===== src/rtl/serial_adder.sv =====
// Multi-cycle adder/subtractor: processes STEP bits per clock with the ripple
// carry held in a register between slices, behind a start/busy/done handshake.
module serial_adder #(
    parameter int WIDTH = 8,
    parameter int STEP  = 1
) (
    input  logic             clk,
    input  logic             rst,
    input  logic             start,
    input  logic             sub,
    input  logic             cin,
    input  logic [WIDTH-1:0] a,
    input  logic [WIDTH-1:0] b,
    output logic             busy,
    output logic             done,
    output logic [WIDTH-1:0] sum,
    output logic             carry_out,
    output logic             overflow
);
    localparam int N     = WIDTH / STEP;
    localparam int CNT_W = (N > 1) ? $clog2(N) : 1;
    localparam logic [CNT_W-1:0] LAST = CNT_W'(N - 1);

    generate
        if (WIDTH < 2 || STEP < 1 || STEP > WIDTH || (WIDTH % STEP) != 0) begin : g_bad_params
            $error("serial_adder: WIDTH must be >= 2 and a multiple of STEP");
        end
    endgenerate

    typedef enum logic {
        S_IDLE,
        S_RUN
    } state_t;

    state_t           r_state;
    logic [WIDTH-1:0] r_a;
    logic [WIDTH-1:0] r_b;
    logic [WIDTH-1:0] r_part;
    logic             r_carry;
    logic [CNT_W-1:0] r_k;
    logic             r_busy;
    logic             r_done;
    logic [WIDTH-1:0] r_sum;
    logic             r_cout;
    logic             r_ovf;

    // w_c[gi] is the carry into bit gi of the current slice.
    logic [STEP:0]    w_c;
    logic [STEP-1:0]  w_s;
    logic [WIDTH-1:0] w_part_next;

    assign w_c[0] = r_carry;

    generate
        for (genvar gi = 0; gi < STEP; gi++) begin : g_slice
            assign w_s[gi]   = r_a[gi] ^ r_b[gi] ^ w_c[gi];
            assign w_c[gi+1] = (r_a[gi] & r_b[gi]) | (w_c[gi] & (r_a[gi] ^ r_b[gi]));
        end
    endgenerate

    // New slice bits enter at the MSB end so after N slices the result is aligned.
    assign w_part_next = (r_part >> STEP) | (WIDTH'(w_s) << (WIDTH - STEP));

    always_ff @(posedge clk) begin
        if (rst) begin
            r_state <= S_IDLE;
            r_a     <= '0;
            r_b     <= '0;
            r_part  <= '0;
            r_carry <= 1'b0;
            r_k     <= '0;
            r_busy  <= 1'b0;
            r_done  <= 1'b0;
            r_sum   <= '0;
            r_cout  <= 1'b0;
            r_ovf   <= 1'b0;
        end else begin
            r_done <= 1'b0;
            case (r_state)
                S_IDLE: begin
                    if (start) begin
                        r_a     <= a;
                        r_b     <= sub ? ~b : b;
                        r_carry <= sub | cin;
                        r_part  <= '0;
                        r_k     <= '0;
                        r_busy  <= 1'b1;
                        r_state <= S_RUN;
                    end
                end
                S_RUN: begin
                    r_a     <= r_a >> STEP;
                    r_b     <= r_b >> STEP;
                    r_part  <= w_part_next;
                    r_carry <= w_c[STEP];
                    r_k     <= r_k + 1'b1;
                    if (r_k == LAST) begin
                        // Last slice: its top-bit carry-in and carry-out give overflow.
                        r_sum   <= w_part_next;
                        r_cout  <= w_c[STEP];
                        r_ovf   <= w_c[STEP] ^ w_c[STEP-1];
                        r_busy  <= 1'b0;
                        r_done  <= 1'b1;
                        r_state <= S_IDLE;
                    end
                end
                default: r_state <= S_IDLE;
            endcase
        end
    end

    assign busy      = r_busy;
    assign done      = r_done;
    assign sum       = r_sum;
    assign carry_out = r_cout;
    assign overflow  = r_ovf;

endmodule

===== config.mk =====
export PLATFORM = ihp-sg13g2
export DESIGN_NAME = serial_adder
export DESIGN_NICKNAME = d
export VERILOG_FILES = /design/src/rtl/serial_adder.sv
export SDC_FILE = /design/constraint.sdc
export NUM_CORES = 1
export LEC_CHECK = 0
export ABC_AREA = 1
export BUFFER_PORTS_ARGS = -buffer_cell sg13g2_buf_2
export CAP_MARGIN = 10
export CORE_MARGIN = 22
export CORE_UTILIZATION = 40
export CTS_CLUSTER_DIAMETER = 60
export CTS_CLUSTER_SIZE = 4
export DETAILED_ROUTE_END_ITERATION = 12
export GPL_ROUTABILITY_DRIVEN = 1
export SYNTH_ARGS = -nofsm -noshare
export SYNTH_HDL_FRONTEND = slang
export SYNTH_SLANG_ARGS = --single-unit

===== constraint.sdc =====
create_clock -name clk -period 0.8 [get_ports clk]
set_input_delay 0.08 -clock clk [delete_from_list [all_inputs] [get_ports clk]]
set_output_delay 0.08 -clock clk [all_outputs]
set_load 0.005 [all_outputs]

; After elaboration in Yosys (flattened, before gate mapping)
; Index checks and enable logic that the tools add are counted.
[totals]
output_inout_bits = 12
register_bits = 41
in_bits = 21
[classes]
addsub = 1
bitwise = 10
n_reduce_logical = 3
mux = 18
n_eq_ne = 3
[op_table]
columns = cell, count
row1 = one-hot mux 8 bit (2 select lines), 3
row2 = two-way mux 8 bit, 4
row3 = NOT 8 bit, 1
row4 = OR 7 x 8 -> 8 bit, 1
row5 = two-way mux 1 bit, 6
row6 = one-hot mux 1 bit (2 select lines), 3
row7 = one-hot mux 3 bit (2 select lines), 1
row8 = AND reduction 2 bit, 2
row9 = adder 3 x 1 -> 3 bit (second input constant), 1
row10 = equality test 3 bit (second input constant), 1
row11 = two-way mux 3 bit, 1
row12 = bitwise XOR 1 bit, 3
row13 = bitwise AND 1 bit, 2
row14 = != test 2 x 1 -> 1 bit (second input constant), 1
row15 = != test 2 bit (second input constant), 1
row16 = OR 1 bit, 2
row17 = OR reduction 2 bit, 1
row18 = NOT 1 bit, 1

; Depth between registers and ports, before layout
; Gate-level depths: netlist (run 1).
[logic_depth]
depth_word = 4
mapped_depth = 8
mapped_depth_nobuf = 6

; Worst setup path before layout (run 1)
; Ideal clock, no wire load.
[synth_path]
path_type = reg-to-reg
from = register r_state
to = register r_cout, in the netlist carry_out
arrival_ns = 0.716
path_buffers = 2
required_time_ns = 0.673
path_stages_with_launch = 9
setup_slack_ns = -0.043
synth_period_minus_slack_ns = 0.843
cell_sequence = dfrbpq_1 > buf_8 > nand2_2 > inv_2 > nand3_1 > nor2_2 > buf_8 > nand2_1 > o21ai_1
[synth_between]
elab_chain_len = 1
[synth_lines]
columns = element, line_no
row1 = "start, declared", 35  ; state_t r_state;
row2 = "start signal, assigned", 66  ; r_state <= S_IDLE;
row3 = "start signal, assigned", 88  ; r_state <= S_RUN;
row4 = "start signal, assigned", 104  ; r_state <= S_IDLE;
row5 = AND reduction 2 bit (no source line), --
row6 = "end signal, assigned", 100  ; r_cout <= w_c[STEP];
row7 = "end, declared", 44  ; logic r_cout;
; Every way passes these cells.
; A chain may end at the register's enable or synchronous reset.

; Final worst setup path (run 1)
[layout_path]
from = register r_k[0]
to = register r_sum[7], in the netlist sum[7]
[layout_between]
elab_chain_len = 2
[layout_lines]
columns = element, line_no
row1 = "start, declared", 40  ; logic [CNT_W-1:0] r_k;
row2 = "start signal, assigned", 96  ; r_k <= r_k + 1'b1;
row3 = equality test 3 bit, 97  ; if (r_k == LAST) begin
row4 = AND reduction 2 bit (no source line), --
row5 = "end signal, assigned", 99  ; r_sum <= w_part_next;
row6 = "end, declared", 43  ; logic [WIDTH-1:0] r_sum;
; Every way passes these cells.

==> results of run 1 <==
==> through the flow <==
| stage | std cells | setup slack (ns) | TNS, ns | util | hold WS (ns) |
|---|---|---|---|---|---|
| 2_1_floorplan | 224 | -0.0427 | -0.386 | - | 0.194 |
| 3_3_place_gp | 270 | -0.0382 | -0.381 | 0.504 | 0.263 |
| 3_5_place_dp | 270 | -0.0591 | -1.12 | 0.504 | 0.262 |
| 4_1_cts | 283 | -0.0467 | -0.845 | 0.533 | 0.0203 |
| 5_1_grt | 286 | -0.120 | -3.32 | 0.549 | 0.0108 |
| 6_report | 286 | -0.0563 | -0.927 | 0.549 | 0.0251 |
==> where the power goes <==
group	switching [W]	total, W	internal [W]
combinational	0.000160	0.000303	0.000143
clock	0.000426	0.000838	0.000412
sequential	0.0000262	0.00281	0.00278
==> final cells by class <==
cell class | instances | share of cell area
clock buffers | 9 | 0.0303
inverters | 15 | 0.0206
multi-input cells | 117 | 0.270
flip-flops and latches | 40 | 0.456
tie cells | 40 | 0.0674
repair buffers | 65 | 0.156
==> layout by cell type, fill, tap and decap left out, drive strengths merged <==
master	netlist	final
o21ai	10	10
inv	15	15
nand3	2	2
dfrbpq	40	40
tiehi	1	40
or2	2	2
buf	12	74
a22oi	22	22
nor2b	1	1
nor4	1	1
a21oi	22	22
nand2	36	36
xor2	8	8
xnor2	1	1
nand2b	1	1
nor2	11	11
==> timing repair <==
| item | CTS | global route |
|---|---|---|
| setup endpoints to repair | 34 | 40 |
| resized for setup | 15 | 21 |
| setup buffers | 4 | 4 |
| pin swaps | 1 | 3 |
==> registers in the layout, indices dropped and copies added, names as in the netlist <==
| register | count |
|---|---|
| done | 1 |
| r_carry | 1 |
| sum | 8 |
| r_state | 1 |
| carry_out | 1 |
| busy | 1 |
| overflow | 1 |
| r_part | 7 |
| r_b | 8 |
| r_a | 8 |
| r_k | 3 |
==> worst register-to-register path: stages (launching register included) <==
cell and delay (ns):
sg13g2_dfrbpq_1 0.20, sg13g2_nand2_2 0.06, sg13g2_inv_2 0.03, sg13g2_nand3_1 0.10
sg13g2_nor2_2 0.13, sg13g2_buf_8 0.12, sg13g2_nand2_2 0.05, sg13g2_o21ai_1 0.04
==> logic make-up (layout without fill, tap and decap cells) <==
| kind of cell | Yosys count | after routing | synth area share |
|---|---|---|---|
| flops | 40 | 40 | 0.597 |
| compound gates | 54 | 54 | 0.161 |
| other cells | 1 | 40 | 0.00221 |
| simple gates | 54 | 54 | 0.128 |
| xor+xnor | 9 | 9 | 0.0398 |
| buf+inv | 27 | 89 | 0.0708 |
==> worst min-delay path by stage <==
| stage | start | end | slack, ns | depth (start not counted) |
|---|---|---|---|---|
| final | a[0] | r_a[0] | 0.03 | 3 |
| after global routing | a[1] | r_a[1] | 0.01 | 3 |
| after CTS | a[0] | r_a[0] | 0.02 | 3 |
| after detailed placement | a[0] | r_a[0] | 0.26 | 3 |
| after global placement | a[6] | r_a[6] | 0.26 | 3 |
| after floorplan | a[0] | r_a[0] | 0.19 | 2 |
==> metal layers <==
metal	wire (um)	vias to the layer above
Metal5	0	-
Metal4	42	0
Metal3	2330	4
Metal2	3350	586
Metal1	-	815
==> impl_metrics.csv, run 1 <==
group,metric,value,unit
setup_path,path_max_fanout,7,
sta,setup_repair_after_global_routing_missed_its_margin,"true",
synth,syn-instance-count,185,
synth,cell_with_the_most_instances_after_synthesis,"sg13g2_dfrbpq_1",
synth,yosys_most_used_dff,"sg13g2_dfrbpq_1",
drt,ant_nets,0,
sta,slew_headroom,0.930,
die,num_tap_cells,0,
die,initial_standard_cell_utilization_of_the_core,0.418,
clocking,worstSkewPairLatency,0.23,ns
synth,top_area_cell_type_share_of_the_netlist_area,0.597,
pwr,p_per_area,917,mW/mm2
layout,filler_cell_count,443,
pwr,total_power,0.00395,W
die,die_area,0.0181,mm2
setup_path,startpoint,"r_k[0]",
global_routing,global_route.usage.total,0.0455,
drt,drcViolationCount,0,
worst_hold_path,min-delay-path-class,"in -> reg",
global_routing,grt_start_max_net_pins,9,
synth,synth_area_leader_cell,"sg13g2_dfrbpq_1",
pwr,vdd_drop_max,9.70,mV
pwr,power.leakage,243,nW
placed_design,hpwlAfterDp,4330,um
layout,final_cell_area,0.00431,mm2
setup_path,cp_arrival,0.96,ns
clocking,cts_tree,"done",
setup_path,r2r_setup_slack,-0.06,ns
setup_path,worstPathRequired,0.90,ns
global_routing,gr-total-overflow,0,
synth,synth_cell_type_count,22,
placed_design,placedInstanceArea,0.00396,mm2
drt,vias_per_cell,4.91,
global_routing,first_global_vias,1501,
sta,finalMaxSlewViolations,0,
die,die_x,135,um
layout,nNetsFinal,309,
setup_path,endpoint_of_the_worst_slack_reg_to_reg_timing_path,"sum[7]",
placed_design,gpl.final_weighted_congestion,0.479,
setup_path,reg2reg_depth,7,
clocking,cts_max_level,3,
synth,yosysSeqAreaShare,0.597,
drt,wire_per_inst,20.0,um
sta,hold_fails_final_rpt,0,
global_routing,antenna_found_initial,0,
layout,layout-drive-gt1-share,0.297,
drt,dr_total_vias,1405,
sta,post-route-worst-setup-slack,-0.0563,ns
job,max-cap-violations,0,
clocking,cts-root-buf,"sg13g2_buf_4",
synth,syn_area_per_cell,17.7,um2
setup_path,timing.critical_path.slowest_cell_delay,0.20,ns
global_routing,groute.layer.metal2.usage,0.119,
setup_path,critPathCapture,"sum[7]",
outcome,failed_checks,"negative setup slack",
layout,ff_latch_area,0.00196,mm2
drt,first_pass_drt_iterations,4,
clocking,clkSlewWorstSetupHoldPaths,0.04,ns
setup_path,timing.critical_path.depth,7,
sta,fin_worst_skew,0.00472,ns
layout,multi_input_comb_area,0.00116,mm2
synth,ys_top_cells_by_count,"sg13g2_dfrbpq_1 (40), sg13g2_nand2_1 (34), sg13g2_a21oi_1 (22), sg13g2_a22oi_1 (22), sg13g2_inv_1 (13)",
clocking,tritoncts.num_buffers,9,
synth,syn_area,0.00328,mm2
setup_path,path_class,"reg -> reg",
global_routing,busiest_layer,"Metal2",
setup_path,timing.critical_path.max_delay_family,"simple AND/OR/NAND/NOR gates",
drt,routed_wl,5730,um
setup_path,cpMostUsedCell,"sg13g2_nand2_2",
placed_design,io_buffers,32,
layout,syn_to_final_growth,31.2,%
setup_path,crit-reg2reg-launch,"r_k[0]",
sta,max_slew.worst_pin.slew,0.175,ns
setup_path,setup.worst_path.start_class,"flip-flop",
clocking,cts.hold.buffers_added,0,
clocking,ctsLongestPathBuffers,2,
clocking,sinks_on_the_clock_net,40,
sta,finalCritPeriodShare,1.07,
sta,max_freq,1170,MHz
setup_path,slowest_stage,"sg13g2_dfrbpq_1",
drt,initialDrtViolationCount,85,
die,total_core_area,0.00785,mm2
setup_path,critical_path.n_buffers_inverters,2,
die,boundaryPins,33,
die,floorplan.die.height,135,um
sta,setup_violations,34,
outcome,run_status,"finished, violations left",
synth,netlist_top_cells_area,"sg13g2_dfrbpq_1 (60%), sg13g2_nand2_1 (7.5%), sg13g2_a22oi_1 (7.3%)",
synth,synth.ff_latch_count,40,
setup_path,crit_path_end_kind,"flip-flop",
global_routing,metal4_usage,0,
global_routing,grt_use_metal3,0.0690,
sta,drv_fanout,0,
die,core.rowCount,23,
global_routing,grt_pass1_wl,8900,um
synth,ys_warn_count,1,
sta,fin_crit,0.856,ns
setup_path,worstPathCellList,"nand2_2 > inv_2 > nand3_1 > nor2_2 > buf_8 > nand2_2 > o21ai_1",
layout,antenna_cells_inserted,0,
(Power assumes the default switching activity.)
==> run 2: changes to the inputs <==
--- a/config.mk
+++ b/config.mk
@@ -9,11 +9,12 @@
 export BUFFER_PORTS_ARGS = -buffer_cell sg13g2_buf_2
 export CAP_MARGIN = 10
 export CORE_MARGIN = 22
-export CORE_UTILIZATION = 40
+export CORE_UTILIZATION = 25
 export CTS_CLUSTER_DIAMETER = 60
 export CTS_CLUSTER_SIZE = 4
 export DETAILED_ROUTE_END_ITERATION = 12
 export GPL_ROUTABILITY_DRIVEN = 1
+export MAX_ROUTING_LAYER = Metal4
 export SYNTH_ARGS = -nofsm -noshare
 export SYNTH_HDL_FRONTEND = slang
 export SYNTH_SLANG_ARGS = --single-unit
==> run 2 against run 1 <==
The flow still finishes with violations (negative setup slack); hold slack got worse by 0.0015 ns; clock skew fell by 0.0018 ns; sequential share of layout area fell by 1.2 points; sequential power barely moved; register-to-register slack barely moved; clock power fell by 0.8%; cell count did not move; cell area rose by 2.8%; first-iteration DRC count fell by 7.1%; largest cell class unchanged.
==> impl_metrics.csv, run 2 (synthesis results as in run 1) <==
group,metric,value,unit
sta,fin_worst_hold_slack,0.0235,ns
die,floorplan.die.height,159,um
die,num_tap_cells,0,
layout,nNetsFinal,309,
sta,fin_worst_skew,0.00297,ns
pwr,p_per_area,902,mW/mm2
global_routing,grt_pass1_wl,9330,um
setup_path,worstPathCellList,"buf_8 > nand2b_2 > inv_4 > buf_2 > a22oi_1 > a21oi_1",
drt,wire_per_inst,21.4,um
global_routing,grt_start_max_net_pins,9,
drt,vias_per_cell,5.14,
sta,totalNegativeSetupSlack,-0.597,ns
global_routing,global_route.usage.total,0.0467,
drt,ant_nets,0,
layout,syn_to_final_growth,34.9,%
die,boundaryPins,33,
outcome,failed_checks,"negative setup slack",
sta,setup_violations,22,
worst_hold_path,hold_end,"r_a[3]",
clocking,worstSkewPairLatency,0.23,ns
setup_path,timing.critical_path.max_delay_family,"buffers and inverters",
drt,drcViolationCount,0,
placed_design,placedInstanceArea,0.00398,mm2
die,die_x,159,um
clocking,cts_max_level,3,
sta,finalMaxSlewViolations,0,
setup_path,reg2reg_depth,6,
die,total_core_area,0.0130,mm2
setup_path,path_max_fanout,4,
placed_design,hpwlAfterDp,4570,um
layout,final_cell_mix,"sg13g2_buf_2 (41), sg13g2_tiehi (40), sg13g2_dfrbpq_1 (39)",
clocking,ctsLongestPathBuffers,2,
clocking,clkSlewWorstSetupHoldPaths,0.04,ns
worst_hold_path,hold_path.startpoint,"a[3]",
setup_path,worstPathRequired,0.90,ns
drt,dr_total_vias,1470,
sta,post-route-worst-setup-slack,-0.0568,ns
layout,mostFrequentLayoutCell,"sg13g2_buf_2",
layout,final_core_utilization,0.342,
clocking,sinks_on_the_clock_net,40,
setup_path,crit-reg2reg-launch,"r_state",
sta,drv_fanout,0,
drt,routed_wl,6130,um
sta,hold_fails_final_rpt,0,
global_routing,gr-total-overflow,0,
setup_path,cp_arrival,0.95,ns
drt,first_pass_drt_iterations,4,
layout,layout-drive-gt1-share,0.367,
die,die_area,0.0251,mm2
sta,fin_crit,0.857,ns
sta,slew_headroom,0.912,
placed_design,io_buffers,32,
global_routing,antenna_found_initial,0,
sta,max_freq,1170,MHz
pwr,power.leakage,550,nW
clocking,tritoncts.num_buffers,9,
setup_path,path_class,"reg -> reg",
drt,initialDrtViolationCount,79,
setup_path,setup.worst_path.start_class,"flip-flop",
global_routing,first_global_vias,1540,
job,max-cap-violations,0,
pwr,vdd_drop_max,8.73,mV
setup_path,slowest_stage,"sg13g2_dfrbpq_2",
die,core.rowCount,30,
die,initial_standard_cell_utilization_of_the_core,0.253,
clocking,cts-root-buf,"sg13g2_buf_4",
sta,finalCritPeriodShare,1.07,
layout,antenna_cells_inserted,0,
worst_hold_path,min_path_cells,3,
setup_path,crit_path_end_kind,"flip-flop",
layout,final_cell_area,0.00443,mm2
outcome,run_status,"finished, violations left",
worst_hold_path,min-delay-path-class,"in -> reg",
setup_path,endpoint_of_the_worst_slack_reg_to_reg_timing_path,"r_carry",
setup_path,critical_path.n_buffers_inverters,3,
placed_design,gpl.final_weighted_congestion,0.618,
setup_path,r2r_setup_slack,-0.06,ns
sta,setup_repair_after_global_routing_missed_its_margin,"true",
pwr,total_power,0.00399,W
setup_path,startpoint,"r_state",
layout,filler_cell_count,860,
clocking,cts_tree,"done",
setup_path,timing.critical_path.slowest_cell_delay,0.20,ns
sta,max_slew.worst_pin.slew,0.222,ns
run 2: changes by cell type in the layout (fill, tap and decap cells not counted), sizes merged:
| cell | previous run | this run |
|---|---|---|
| buf | 74 | 73 |
| dlygate4sd3 | 0 | 1 |
run 2: worst register-to-register path, stage delays in order (launching register included):
cell             delay (ns)
sg13g2_dfrbpq_2        0.20
sg13g2_buf_8           0.08
sg13g2_nand2b_2        0.12
sg13g2_inv_4           0.05
sg13g2_buf_2           0.09
sg13g2_a22oi_1         0.08
sg13g2_a21oi_1         0.10
run 2: cell type report:
type | count | area [um2] | area share
Clock buffer | 9 | 131 | 0.0295
Inverter | 15 | 88.9 | 0.0201
Multi-Input combinational cell | 117 | 1240 | 0.281
Sequential cell | 40 | 1960 | 0.443
Tie cell | 40 | 290 | 0.0656
Timing Repair Buffer | 65 | 709 | 0.160
run 2: how the worst max path moves through the flow:
| stage | endpoint | slack (ns) | cells past startpoint |
|---|---|---|---|
| 2_1_floorplan | carry_out | -0.04 | 8 |
| 3_3_place_gp | r_b[2] | -0.008 | 6 |
| 3_5_place_dp | r_carry | -0.03 | 6 |
| 4_1_cts | r_carry | -0.03 | 6 |
| 5_1_grt | sum[1] | -0.12 | 7 |
| 6_report | r_carry | -0.06 | 6 |
run 2: power breakdown:
part	total (W)	internal (W)	switching, W
Combinational	0.000350	0.000165	0.000185
Sequential	0.00281	0.00278	0.0000289
Clock	0.000831	0.000411	0.000419
run 2: routing by layer:
layer | wire length, um | track usage | vias to the layer above
Metal4 | 126 | 0 | 0
Metal2 | 3300 | 0.0812 | 634
Metal5 | 0 | - | -
Metal1 | - | - | 813
Metal3 | 2710 | 0.0559 | 23
run 2: stage by stage:
stage | setup slack, ns | instances
floorplan | -0.0427 | 224
global placement | -0.00803 | 271
detailed placement | -0.0336 | 271
CTS | -0.0293 | 283
global route | -0.123 | 286
finish | -0.0568 | 286
run 2: repair_timing:
action | in CTS | in global routing
endpoints found under the hold margin | 0 | 1
gates resized for setup | 28 | 31
hold buffers | 0 | 1
setup endpoints to repair | 35 | 40
setup buffers | 3 | 4
pin swaps | 11 | 5
